===== src/rtl/seg7_display_ctrl.sv =====
`default_nettype none
// ============================================================================
//  Module   : seg7_display_ctrl
//  Brief    : Hex 7-segment display controller with static per-digit drive,
//             optional time-multiplexed scan, per-digit blank/blink and
//             leading-zero suppression.
//  Revision : 1.0 - initial release
// ============================================================================
module seg7_display_ctrl #(
    parameter int DIGITS     = 8,
    parameter int MUX_MODE   = 0,
    parameter int SCAN_DIV   = 50000,
    parameter int BLINK_DIV  = 25,
    parameter int ACTIVE_LOW = 1
) (
    input  logic                  clk,
    input  logic                  reset,
    input  logic [4*DIGITS-1:0]   value,
    input  logic [DIGITS-1:0]     blank_mask,
    input  logic [DIGITS-1:0]     blink_mask,
    input  logic                  lz_en,
    input  logic                  load,
    output logic [7*DIGITS-1:0]   seg,
    output logic [6:0]            seg_mux,
    output logic [DIGITS-1:0]     dig_sel
);

    localparam int c_pw = (SCAN_DIV  > 1) ? $clog2(SCAN_DIV)  : 1;
    localparam int c_bw = (BLINK_DIV > 1) ? $clog2(BLINK_DIV) : 1;
    localparam int c_iw = (DIGITS    > 1) ? $clog2(DIGITS)    : 1;

    localparam logic [c_pw-1:0]   c_presc_last = c_pw'(SCAN_DIV - 1);
    localparam logic [c_bw-1:0]   c_blink_last = c_bw'(BLINK_DIV - 1);
    localparam logic [c_iw-1:0]   c_idx_last   = c_iw'(DIGITS - 1);
    // XOR mask doubles as the "all segments off" pattern for either polarity
    localparam logic [6:0]        c_seg_off    = (ACTIVE_LOW != 0) ? 7'h7F : 7'h00;
    localparam logic [DIGITS-1:0] c_sel_off    = (ACTIVE_LOW != 0) ? '1 : '0;

    // Active-high segment code for one hex nibble (bit0 = a ... bit6 = g)
    function automatic logic [6:0] hex_to_seg(input logic [3:0] nib);
        case (nib)
            4'h0:    hex_to_seg = 7'h3F;
            4'h1:    hex_to_seg = 7'h06;
            4'h2:    hex_to_seg = 7'h5B;
            4'h3:    hex_to_seg = 7'h4F;
            4'h4:    hex_to_seg = 7'h66;
            4'h5:    hex_to_seg = 7'h6D;
            4'h6:    hex_to_seg = 7'h7D;
            4'h7:    hex_to_seg = 7'h07;
            4'h8:    hex_to_seg = 7'h7F;
            4'h9:    hex_to_seg = 7'h6F;
            4'hA:    hex_to_seg = 7'h77;
            4'hB:    hex_to_seg = 7'h7C;
            4'hC:    hex_to_seg = 7'h39;
            4'hD:    hex_to_seg = 7'h5E;
            4'hE:    hex_to_seg = 7'h79;
            default: hex_to_seg = 7'h71;
        endcase
    endfunction

    logic [c_pw-1:0]     r_presc;
    logic [c_bw-1:0]     r_blink_cnt;
    logic                r_blink_phase;
    logic [4*DIGITS-1:0] r_value;
    logic [DIGITS-1:0]   r_blank;
    logic [DIGITS-1:0]   r_blink_en;
    logic                r_lz_en;
    logic [7*DIGITS-1:0] r_seg;

    logic                w_scan_tick;
    logic                w_upper_zero;
    logic [DIGITS-1:0]   w_blank;
    logic [6:0]          w_dig_seg [DIGITS];
    logic [7*DIGITS-1:0] w_seg_next;

    assign w_scan_tick = (r_presc == c_presc_last);

    // Scan prescaler: free-running 0..SCAN_DIV-1
    always_ff @(posedge clk or posedge reset) begin
        if (reset) begin
            r_presc <= '0;
        end else if (w_scan_tick) begin
            r_presc <= '0;
        end else begin
            r_presc <= r_presc + c_pw'(1);
        end
    end

    // Blink counter: counts scan ticks and flips the blink phase on wrap
    always_ff @(posedge clk or posedge reset) begin
        if (reset) begin
            r_blink_cnt   <= '0;
            r_blink_phase <= 1'b0;
        end else if (w_scan_tick) begin
            if (r_blink_cnt == c_blink_last) begin
                r_blink_cnt   <= '0;
                r_blink_phase <= ~r_blink_phase;
            end else begin
                r_blink_cnt <= r_blink_cnt + c_bw'(1);
            end
        end
    end

    // Capture registers: load strobe latches the whole display image at once;
    // reset leaves every digit blanked until the first load
    always_ff @(posedge clk or posedge reset) begin
        if (reset) begin
            r_value    <= '0;
            r_blank    <= '1;
            r_blink_en <= '0;
            r_lz_en    <= 1'b0;
        end else if (load) begin
            r_value    <= value;
            r_blank    <= blank_mask;
            r_blink_en <= blink_mask;
            r_lz_en    <= lz_en;
        end
    end

    // Per-digit blank decision; zero-run tracked from the most-significant
    // nibble down, with digit 0 exempt so a zero value still shows "0"
    always_comb begin
        w_upper_zero = 1'b1;
        w_blank      = '0;
        for (int i = DIGITS - 1; i >= 0; i--) begin
            w_upper_zero = w_upper_zero & (r_value[4*i +: 4] == 4'h0);
            w_blank[i]   = r_blank[i]
                         | (r_blink_en[i] & r_blink_phase)
                         | (r_lz_en & w_upper_zero & (i != 0));
        end
    end

    for (genvar gi = 0; gi < DIGITS; gi++) begin : g_dec
        assign w_dig_seg[gi] = w_blank[gi] ? c_seg_off
                                           : (hex_to_seg(r_value[4*gi +: 4]) ^ c_seg_off);
        assign w_seg_next[7*gi +: 7] = w_dig_seg[gi];
    end

    // Static segment outputs, one register stage after the capture registers
    always_ff @(posedge clk or posedge reset) begin
        if (reset) begin
            r_seg <= {DIGITS{c_seg_off}};
        end else begin
            r_seg <= w_seg_next;
        end
    end

    assign seg = r_seg;

    if (MUX_MODE != 0) begin : g_mux
        logic [c_iw-1:0]   r_index;     // slot to be shown at the next tick
        logic [c_iw-1:0]   r_disp_idx;  // slot currently shown on dig_sel
        logic              r_started;
        logic [6:0]        r_seg_mux;
        logic [DIGITS-1:0] r_dig_sel;
        logic [c_iw-1:0]   w_mux_idx;
        logic [DIGITS-1:0] w_onehot;

        // On a tick the segment bus follows the incoming slot so that
        // dig_sel and seg_mux switch on the same edge without ghosting
        assign w_mux_idx = w_scan_tick ? r_index : r_disp_idx;

        // One-hot of the slot being brought on at the next tick
        always_comb begin
            w_onehot           = '0;
            w_onehot[r_index]  = 1'b1;
        end

        // Scan sequencer: digit enable and segment bus, refreshed every
        // cycle so a mid-slot load reaches the bus without waiting a slot
        always_ff @(posedge clk or posedge reset) begin
            if (reset) begin
                r_index    <= '0;
                r_disp_idx <= '0;
                r_started  <= 1'b0;
                r_seg_mux  <= c_seg_off;
                r_dig_sel  <= c_sel_off;
            end else begin
                if (w_scan_tick) begin
                    r_index    <= (r_index == c_idx_last) ? '0 : r_index + c_iw'(1);
                    r_disp_idx <= r_index;
                    r_started  <= 1'b1;
                    r_dig_sel  <= w_onehot ^ c_sel_off;
                end
                r_seg_mux <= (w_scan_tick || r_started) ? w_dig_seg[w_mux_idx] : c_seg_off;
            end
        end

        assign seg_mux = r_seg_mux;
        assign dig_sel = r_dig_sel;
    end else begin : g_static
        assign seg_mux = c_seg_off;
        assign dig_sel = c_sel_off;
    end

endmodule
`default_nettype wire


===== config.mk =====
export PLATFORM = ihp-sg13g2
export DESIGN_NAME = seg7_display_ctrl
export DESIGN_NICKNAME = d
export VERILOG_FILES = /design/src/rtl/seg7_display_ctrl.sv
export SDC_FILE = /design/constraint.sdc
export NUM_CORES = 1
export LEC_CHECK = 0
export ABC_AREA = 1
export BUFFER_PORTS_ARGS = -buffer_cell sg13g2_buf_2
export CORE_ASPECT_RATIO = 1.5
export CORE_MARGIN = 20
export CORE_UTILIZATION = 47
export CTS_CLUSTER_DIAMETER = 40
export CTS_CLUSTER_SIZE = 8
export DETAILED_ROUTE_END_ITERATION = 8
export GPL_TIMING_DRIVEN = 0
export PLACE_DENSITY = 0.82
export SYNTH_ARGS = -nofsm -noshare
export SYNTH_HDL_FRONTEND = slang
export SYNTH_SLANG_ARGS = --single-unit

===== constraint.sdc =====
create_clock -name clk -period 3.95 [get_ports clk]
set_clock_uncertainty 0.1 [all_clocks]
set_input_delay 0.5925 -clock clk [delete_from_list [all_inputs] [get_ports clk]]
set_output_delay 0.5925 -clock clk [all_outputs]
set_load 0.1 [all_outputs]

==> results of run 1 <==
## metal layers
layer   part of all wire  track usage
Metal3              0.41       0.1174
Metal4             0.036     0.001930
Metal5           0.00035            0
Metal2              0.55       0.2232
## power by group through the flow
stage               Combinational, mW  Sequential, mW  Clock (mW)
floorplan                       0.521            1.92           0
global placement                0.649            1.93           0
detailed placement              0.666            1.92           0
CTS                             0.672            1.91        1.68
global route                    0.716            1.91        1.74
finish                          0.670            1.91        1.67
## how the worst max path moves through the flow
stage               slack (ns)        start         end
finish                    1.94  r_value[29]      seg[8]
global route              1.74  r_value[29]     seg[14]
CTS                       1.93  r_value[29]     seg[17]
detailed placement        1.96  r_value[29]     seg[17]
global placement          0.07        reset     seg[36]
floorplan                 0.88        reset  r_blank[0]
## through the flow
stage / cell area [um2] / cells / worst slack [ns]
after floorplan: 11410 / 776 / 0.8773
after global placement: 12370 / 882 / 0.07058
after detailed placement: 12640 / 919 / 1.961
after CTS: 14150 / 969 / 1.927
after global routing: 14150 / 969 / 1.735
final: 14150 / 969 / 1.944
## registers in the layout (all words and copies together) (netlist names)
name           cells
r_value           32
r_blink_phase      1
r_presc           16
seg               56
r_blink_en         8
r_blink_cnt        5
r_blank            8
r_lz_en            1
## Yosys cell counts (all sizes together)
cell	n	area, um2
nand4	6	65.32
dfrbpq	127	6222
and2	3	27.22
a21o	3	38.10
a21oi	63	571.5
nand3	17	154.2
tiehi	1	7.258
nor2	78	577.0
nor3	43	411.9
a221oi	8	116.1
nand2	109	802.0
a22oi	7	75.94
mux2	4	72.58
buf	50	384.7
o21ai	73	662.3
nor2b	14	130.6
and3	1	12.70
nor4	4	43.55
inv	139	760.2
xor2	1	14.52
xnor2	11	159.7
## kinds of logic after synthesis
| group | share of synthesized area |
|---|---|
| xor gates and xnor gates | 0.01540 |
| buffers and inverters | 0.1012 |
| other | 0.0006418 |
| DFF | 0.5501 |
| AOI/OAI and AO/OA | 0.1295 |
| muxes | 0.006418 |
| and+or+nand+nor | 0.1967 |
## worst max-delay path, delay by kind of cell, from the launching register on
family | cells | cell delay, ns
buffers and inverters | 3 | 0.28
DFF | 1 | 0.16
and+or+nand+nor | 9 | 1.32
## area by class of cell
class | count | area share
Clock inverter | 1 | 0.0003847
Inverter | 139 | 0.05372
Buffer | 50 | 0.02718
Multi-Input combinational cell | 445 | 0.2781
Clock buffer | 49 | 0.1063
Sequential cell | 127 | 0.4397
Tie cell | 15 | 0.007693
Timing Repair Buffer | 143 | 0.08693
==> metrics.md, run 1 <==
| Metric | Value |
|---|---|
| Slowest-stage cell, CP | `nand4_1` |
| Share of layout cells above drive strength 1 | `0.1785` |
| Sw frac | `0.2408` |
| Power Internal | `3.224 mW` |
| Post-synthesis cell type count | `28` |
| Average vias per placed instance | `5.680` |
| Worst-Skew Late Latency | `0.37 ns` |
| Register area | `6222 um2` |
| Worst Hold Depth | `1` |
| Register area share after synthesis | `0.5501` |
| Synthesis-to-layout area growth | `25.12%` |
| Most common cell after layout, fill and taps aside | `inv_1` |
| WS Path Type | `reg2reg` |
| Fin crit period | `2.006 ns` |
| TritonCTS clock tree | `built` |
| DR WL Metal3 | `9365 um` |
| Part of the power in combinational logic | `0.158` |
| Fmax | `498.6 MHz` |
| Yosys reg bits | `127` |
| Pins over their fanout limit | `1` |
| Detailed Route WL | `22710 um` |
| Rows | `49` |
| GP Congestion | `0.5581` |
| Sum Neg Setup Slack | `0 ns` |
| DRT iter0 DRCs | `328` |
| Clock sinks | `127` |
| Delay of the slowest critical-path stage | `0.28 ns` |
| Power Dens Cells | `300.1 nW/um2` |
| CP max FO | `8` |
| CP required | `4.09 ns` |
| Status | `finished, violations left` |
| Pin count of the biggest net entering global routing | `17` |
| Clk buf depth | `3` |
| Final slew viol count | `0` |
| DR DRC count | `0` |
| Ys Warns | `1` |
| Number of global-route vias before repair | `5344` |
| CTS buffer count | `49` |
| P_sw | `1.023 mW` |
| Critical path endpoint category | `flop` |
| Worst r2r dst | `seg[8]` |
| Worst Hold End | `r_presc[0]` |
| Root Buffer Master | `buf_8` |
| IR drop worst, VDD | `5.575 mV` |
| Hold buffer count at CTS | `0` |
| Die Width | `166.7 um` |
| Max_slew headroom | `0.8703` |
| CP startpoint kind | `flop` |
| Period utilization | `0.5078` |
| Endpoints failing setup | `0` |
| RSZ-0062 raised after global routing | `false` |
| Avg Inst Size Synth | `14.84 um2` |
| Fin. Hold Viols | `0` |
| Post-cts sizing count | `0` |
| Power consumption | `4.247 mW` |
| Layout Nets | `1022` |
| Die area | `38330 um2` |
| I/O Buffers | `106` |
| Mapped cell area | `11310 um2` |
| Seq pwr share | `0.449` |
| First-pass GRT wire length | `35590 um` |
| Initial antenna violation count | `0` |
| Worst-Margin Slew | `0.3253 ns` |
| Most frequent cells in the layout | `inv_1, dfrbpq_1, buf_2` |
| Post-CTS setup buffer count | `0` |
| Total congestion overflow | `0` |
| Final core occ | `0.6052` |
| WHS | `0.1775 ns` |
| Final HPWL DP | `17370 um` |
| Synth Instances | `762` |
| Drt wl/cell | `23.44 um` |
| Vias | `5504` |
| Post-route Metal2 wirelength | `12520 um` |
| R2R Setup Slk | `1.94 ns` |
| Hold Crit Start | `r_presc[0]` |
| Die Ht | `230.0 um` |
| Starting density of the core | `0.4837` |
| WL Metal4 | `816 um` |
| Worst path arrival time | `2.15 ns` |
| Reg2Reg Launch Point | `r_value[29]` |
| Num tapcells | `0` |
| Number of max-cap violations | `0` |
| CTS H-tree lvls | `5` |
| Failing checks | `fanout limit` |
| Leakage | `671.0 nW` |
| Fill count | `1218` |
| Final ANT Viol Nets | `0` |
| Core Box Area | `23380 um2` |
| Hold WC Path Type | `reg2reg` |
| Power share of the clock group | `0.393` |
| R2r worst-path depth | `12` |
| All-layer global routing usage | `0.08208` |
| Worst-path clk slew | `0.02 ns` |
| First-pass detailed-route iteration total | `4` |
| Crit-path cells | `buf_4 -> buf_1 -> nor2_1 -> nand3_1 -> nor2_1 -> nand2_1 -> nor3_2 -> nand2_1 -> inv_1 -> nand4_1 -> nor2b_2 -> nor3_1` |
| Area of the multi-input gates | `3935 um2` |
| IO Pins | `123` |
| Diodes inserted | `0` |
(Power assumes the default switching activity.)
==> inputs of run 2 (changes only) <==
==> constraint.sdc (replaced) <==
create_clock -name clk -period 1.95 [get_ports clk]
set_clock_uncertainty 0.1 [all_clocks]
set_input_delay 0.2925 -clock clk [delete_from_list [all_inputs] [get_ports clk]]
set_output_delay 0.2925 -clock clk [all_outputs]
set_load 0.1 [all_outputs]
==> metrics.md, run 2 (synthesized netlist as in run 1, its figures left out) <==
| Metric | Value |
|---|---|
| Status | `finished, violations left` |
| Failing checks | `fanout limit` |
| Number of global-route vias before repair | `5556 (+4.0%)` |
| Number of max-cap violations | `0 (unchanged)` |
| DR DRC count | `0 (unchanged)` |
| Post-DP Area | `12640 um2 (about the same)` |
| Reg2Reg Launch Point | `r_value[29]` |
| Die area | `38330 um2 (unchanged)` |
| Most common cell after layout, fill and taps aside | `inv_1` |
| Pin count of the biggest net entering global routing | `17 (unchanged)` |
| First-pass detailed-route iteration total | `4 (unchanged)` |
| WS Path Type | `reg2reg` |
| Share of layout cells above drive strength 1 | `0.1762 (-0.002297)` |
| Num tapcells | `0 (unchanged)` |
| Hold Crit Start | `value[5]` |
| WHS | `0.01735 ns (-0.1602 ns)` |
| Worst-Margin Slew | `0.2815 ns (-0.04375 ns)` |
| TritonCTS clock tree | `built` |
| Critical path endpoint category | `flop` |
| Max_slew headroom | `0.8877 (+0.01745)` |
| Worst path arrival time | `1.90 ns (-0.25 ns)` |
| Detailed Route WL | `23250 um (+2.4%)` |
| Endpoints failing setup | `0 (unchanged)` |
| CTS H-tree lvls | `5 (unchanged)` |
| Slowest-stage cell, CP | `dfrbpq_1` |
| Kind of cell adding the most delay to the critical path | `simple AND/OR/NAND/NOR gates` |
| Rows | `49 (unchanged)` |
| Final ANT Viol Nets | `0 (unchanged)` |
| RSZ-0062 raised after global routing | `false` |
| IR drop worst, VDD | `23.45 mV (+320%)` |
| CP required | `2.09 ns (-2.00 ns)` |
| Layout Nets | `1063 (+4.0%)` |
| Vias | `5708 (+3.7%)` |
| Initial antenna violation count | `0 (unchanged)` |
| Core Box Area | `23380 um2 (unchanged)` |
| CTS buffer count | `49 (unchanged)` |
| GP Congestion | `0.5670 (+1.6%)` |
| Final slew viol count | `0 (unchanged)` |
| Sum Neg Setup Slack | `0 ns (unchanged)` |
| Diodes inserted | `0 (unchanged)` |
| Worst-path clk slew | `0.02 ns (about the same)` |
| Power Dens Cells | `582.7 nW/um2 (+94%)` |
| CP max FO | `8 (unchanged)` |
| Period utilization | `0.8987 (+0.3909)` |
| Worst-Skew Late Latency | `0.36 ns (about the same)` |
| Fmax | `570.6 MHz (+14%)` |
| DRT iter0 DRCs | `377 (+15%)` |
| CP startpoint kind | `flop` |
| Most frequent cells in the layout | `inv_1, dfrbpq_1, buf_2` |
| Average vias per placed instance | `5.651 (-0.50%)` |
| Fin crit period | `1.752 ns (-0.2532 ns)` |
| Starting density of the core | `0.4837 (unchanged)` |
| Final HPWL DP | `17420 um (+0.29%)` |
| First-pass GRT wire length | `36320 um (+2.1%)` |
| Cell area after layout | `14820 um2 (+4.7%)` |
| Fin. Hold Viols | `0 (unchanged)` |
| Clk buf depth | `3 (unchanged)` |
| Total congestion overflow | `0 (unchanged)` |
| Leakage | `648.9 nW (-3.3%)` |
| Drt wl/cell | `23.02 um (-1.8%)` |
| IO Pins | `123 (unchanged)` |
| Root Buffer Master | `buf_8` |
| Crit-path cells | `buf_4 -> buf_1 -> nor2_2 -> nand3_1 -> nor2_2 -> nand2_2 -> nor3_2 -> nand2_1 -> inv_1 -> nand4_1 -> buf_4 -> nand3_1 -> buf_2 -> nor2b_1` |
| Delay of the slowest critical-path stage | `0.16 ns (-0.12 ns)` |
| Hold WC Path Type | `in2reg` |
| Max FFs per register | `56 (unchanged)` |
| Crit path launch | `r_value[29]` |
| CP bufs+invs | `5 (+2)` |
| Die Ht | `230.0 um (unchanged)` |
| Clock sinks | `127 (unchanged)` |
| Pins over their fanout limit | `1 (unchanged)` |
| I/O Buffers | `106 (unchanged)` |
| All-layer global routing usage | `0.08340 (+0.001318)` |
| Die Width | `166.7 um (unchanged)` |
| Synthesis-to-layout area growth | `31.06%` |
==> run 2: changes by cell type in the layout (fill, tap and decap cells not counted), sizes merged <==
cell         change
buf              +2
dlygate4sd3     +39
==> run 2: routing by layer <==
layer   routed length (um)  GRT usage  up-vias
Metal3                9496     0.1177      179
Metal4                1091   0.005428        2
Metal1                   -          -     2999
Metal5                   4          0        -
Metal2               12660     0.2253     2528
==> run 2: area by class of cell <==
class                   count  area [um2]
clock inverters             1       5.443
multi-input cells         445        3946
repair buffers            184        1889
fillers                  1172        8560
tie cells                  15       108.9
plain buffers              50       384.7
flip-flops and latches    127        6222
clock buffers              49        1504
inverters                 139       762.0
==> run 2: per-stage QoR <==
step	utilization	power [mW]	setup slack [ns]	cells
global placement	0.5292	5.209	-0.2435	882
floorplan	-	4.930	0.2373	776
CTS	0.6317	8.658	0.1064	1007
finish	0.6339	8.637	0.1976	1010
detailed placement	0.5407	5.236	0.01180	919
global route	0.6339	8.899	0.01162	1010
==> run 2: timing repair <==
action,4_1_cts,5_1_grt
pin swaps,0,1
setup endpoints to repair,8,14
gates resized for setup,0,3
hold endpoints to repair,37,2
hold buffers,37,2
setup buffers,1,1
==> run 2: worst reg2reg max path: stages (launching register included) <==
cell and delay (ns):
dfrbpq_1 0.16, buf_4 0.07, buf_1 0.14, nor2_2 0.09, nand3_1 0.14, nor2_2 0.10, nand2_2 0.10, nor3_2 0.11
nand2_1 0.09, inv_1 0.07, nand4_1 0.12, buf_4 0.12, nand3_1 0.05, buf_2 0.11, nor2b_1 0.04
==> run 2: worst paths after layout <==
check,to,slack (ns),depth (start not counted)
worst max-delay path,seg[14],0.20,14
worst min-delay path,r_value[5],0.02,3
worst max register to register,seg[14],0.20,14
worst min register to register,r_presc[2],0.19,1
max in group asynchronous,r_value[4],0.83,6
min in group asynchronous,seg[42],0.35,4
==> run 2: power breakdown <==
group	internal (mW)	switching [mW]
registers	3.80	0.0589
logic	0.342	1.07
clock network	2.43	0.935
total	6.57	2.06
==> inputs of run 3 (changes only) <==
--- a/config.mk
+++ b/config.mk
@@ -11,10 +11,11 @@
 export CORE_MARGIN = 20
 export CORE_UTILIZATION = 47
 export CTS_CLUSTER_DIAMETER = 40
-export CTS_CLUSTER_SIZE = 8
+export CTS_CLUSTER_SIZE = 4
 export DETAILED_ROUTE_END_ITERATION = 8
 export GPL_TIMING_DRIVEN = 0
 export PLACE_DENSITY = 0.82
+export SKIP_CTS_REPAIR_TIMING = 1
 export SYNTH_ARGS = -nofsm -noshare
 export SYNTH_HDL_FRONTEND = slang
 export SYNTH_SLANG_ARGS = --single-unit
==> constraint.sdc (replaced) <==
create_clock -name clk -period 2.1 [get_ports clk]
set_clock_uncertainty 0.1 [all_clocks]
set_input_delay 0.315 -clock clk [delete_from_list [all_inputs] [get_ports clk]]
set_output_delay 0.315 -clock clk [all_outputs]
set_load 0.1 [all_outputs]
==> metrics.md, run 3 (synthesized netlist as in run 1, its figures left out) <==
| Metric | Value |
|---|---|
| Status | `finished, violations left` |
| Failing checks | `fanout limit` |
| Hold Crit Start | `blank_mask[5]` |
| Starting density of the core | `0.4837 (unchanged)` |
| Final cell count without fillers | `984 (-2.6%)` |
| Post-DP Area | `12640 um2 (unchanged)` |
| Leakage | `660.7 nW (+1.8%)` |
| Worst Hold End | `r_blank[5]` |
| Cell area after layout | `14400 um2 (-2.9%)` |
| Number of global-route vias before repair | `5408 (-2.7%)` |
| Rows | `49 (unchanged)` |
| Seq pwr share | `0.449 (+0.002)` |
| Root Buffer Master | `buf_8` |
| IR drop worst, VDD | `21.75 mV (-7.3%)` |
| Initial antenna violation count | `0 (unchanged)` |
| Power Internal | `6.077 mW (-7.5%)` |
| Period utilization | `0.8779 (-0.02081)` |
| TritonCTS clock tree | `built` |
| R2R Setup Slk | `0.26 ns (+0.06 ns)` |
| Die Width | `166.7 um (unchanged)` |
| CP required | `2.24 ns (+0.15 ns)` |
| First-pass GRT wire length | `35360 um (-2.7%)` |
| Number of max-cap violations | `0 (unchanged)` |
| Power Dens Cells | `554.5 nW/um2 (-4.8%)` |
| Pins over their fanout limit | `1 (unchanged)` |
| Placed insts | `919 (unchanged)` |
| DR DRC count | `0 (unchanged)` |
| Reg2Reg Launch Point | `r_value[29]` |
| Die area | `38330 um2 (unchanged)` |
| Worst path arrival time | `1.99 ns (+0.09 ns)` |
| Detailed Route WL | `22680 um (-2.4%)` |
| Total congestion overflow | `0 (unchanged)` |
| Average vias per placed instance | `5.659 (+0.12%)` |
| Die Ht | `230.0 um (unchanged)` |
| R2r worst-path depth | `14 (unchanged)` |
| Worst r2r dst | `seg[14]` |
| Endpoints failing setup | `0 (unchanged)` |
| DRT iter0 DRCs | `318 (-16%)` |
| Core Box Area | `23380 um2 (unchanged)` |
| CTS buffer count | `49 (unchanged)` |
| Most common cell after layout, fill and taps aside | `inv_1` |
| Fin crit period | `1.844 ns (+0.09110 ns)` |
| Fin. Hold Viols | `0 (unchanged)` |
| Max FFs per register | `56 (unchanged)` |
| All-layer global routing usage | `0.08138 (-0.002016)` |
| GP Congestion | `0.5670 (unchanged)` |
| P_sw | `1.905 mW (-7.8%)` |
| Share of layout cells above drive strength 1 | `0.1778 (+0.001608)` |
| CP startpoint kind | `flop` |
| Layout Nets | `1037 (-2.4%)` |
| Synthesis-to-layout area growth | `27.29%` |
| Num tapcells | `0 (unchanged)` |
| Worst Hold Depth | `2 (-1)` |
| Clk buf depth | `3 (unchanged)` |
| Final HPWL DP | `17420 um (unchanged)` |
| Worst-path clk slew | `0.02 ns (about the same)` |
| Max_slew headroom | `0.8881 (about the same)` |
| First-pass detailed-route iteration total | `4 (unchanged)` |
| Part of the power in combinational logic | `0.160 (-0.004)` |
| Final slew viol count | `0 (unchanged)` |
| IO Pins | `123 (unchanged)` |
| Worst-Skew Late Latency | `0.36 ns (about the same)` |
| Final ANT Viol Nets | `0 (unchanged)` |
| Worst-Margin Slew | `0.2805 ns (-0.0009906 ns)` |
| Hold WC Path Type | `in2reg` |
| Drt wl/cell | `23.05 um (+0.14%)` |
| Most frequent cells in the layout | `inv_1, dfrbpq_1, buf_2` |
| Clock sinks | `127 (unchanged)` |
| CP max FO | `8 (unchanged)` |
| I/O Buffers | `106 (unchanged)` |
| Power share of the clock group | `0.391 (+0.002)` |
| RSZ-0062 raised after global routing | `false` |
| Sw frac | `0.2386 (-0.0004389)` |
| Pin count of the biggest net entering global routing | `17 (unchanged)` |
| Critical path endpoint category | `flop` |
| Vias | `5568 (-2.5%)` |
| WS Path Type | `reg2reg` |
| CTS H-tree lvls | `5 (unchanged)` |
| Diodes inserted | `0 (unchanged)` |
| Fmax | `542.4 MHz (-4.9%)` |
-- run 3: power groups by stage --
stage               logic [mW]  registers [mW]  clock network, mW
global placement          1.22            3.61                  0
global route              1.36            3.60               3.27
CTS                       1.26            3.59               3.15
detailed placement        1.26            3.61                  0
finish                    1.28            3.58               3.12
floorplan                0.980            3.60                  0
-- run 3: critical path, stage by stage (launching register included) --
cell and delay [ns]:
dfrbpq_1 0.16, buf_4 0.07, buf_1 0.14, nor2_1 0.12, nand3_1 0.13, nor2_1 0.12
nand2_1 0.16, nor3_2 0.13, nand2_1 0.09, inv_1 0.07, nand4_1 0.10, buf_4 0.12
nand3_1 0.06, buf_2 0.12, nor2b_1 0.04
-- run 3: area by class of cell --
cell class / instances / area [um2]
Clock buffer: 49 / 1504
Buffer: 50 / 384.7
Sequential cell: 127 / 6222
Clock inverter: 1 / 5.443
Inverter: 139 / 762.0
Multi-Input combinational cell: 445 / 3935
Fill cell: 1221 / 8987
Tie cell: 15 / 108.9
Timing Repair Buffer: 158 / 1473
-- run 3: worst max path at each step --
stage	from	to	slack, ns	cells after the start
after detailed placement	r_value[29]	seg[17]	0.16	13
after global placement	reset	r_value[7]	-0.12	2
final	r_value[29]	seg[14]	0.26	14
after floorplan	reset	r_blank[0]	0.36	1
after CTS	r_value[29]	seg[17]	0.13	13
after global routing	r_value[29]	seg[17]	0.07	14
-- run 3: metal layers --
metal,vias to the layer above,routed length (um),GRT usage
Metal5,-,0,0
Metal1,2948,-,-
Metal3,160,9433,0.1175
Metal2,2460,12160,0.2154
Metal4,0,1091,0.006273
-- run 3: per-stage QoR --
stage          setup TNS, ns  hold slack [ns]  setup slack, ns  power (mW)  utilization
4_1_cts                    0         -0.02153           0.1262       7.997       0.6053
3_3_place_gp          -10.18           0.1667          -0.1160       4.837       0.5292
5_1_grt                    0         0.001239          0.06685       8.227       0.6157
2_1_floorplan              0           0.1580           0.3648       4.578            -
3_5_place_dp               0           0.1718           0.1618       4.862       0.5407
6_report                   0          0.01361           0.2565       7.982       0.6157
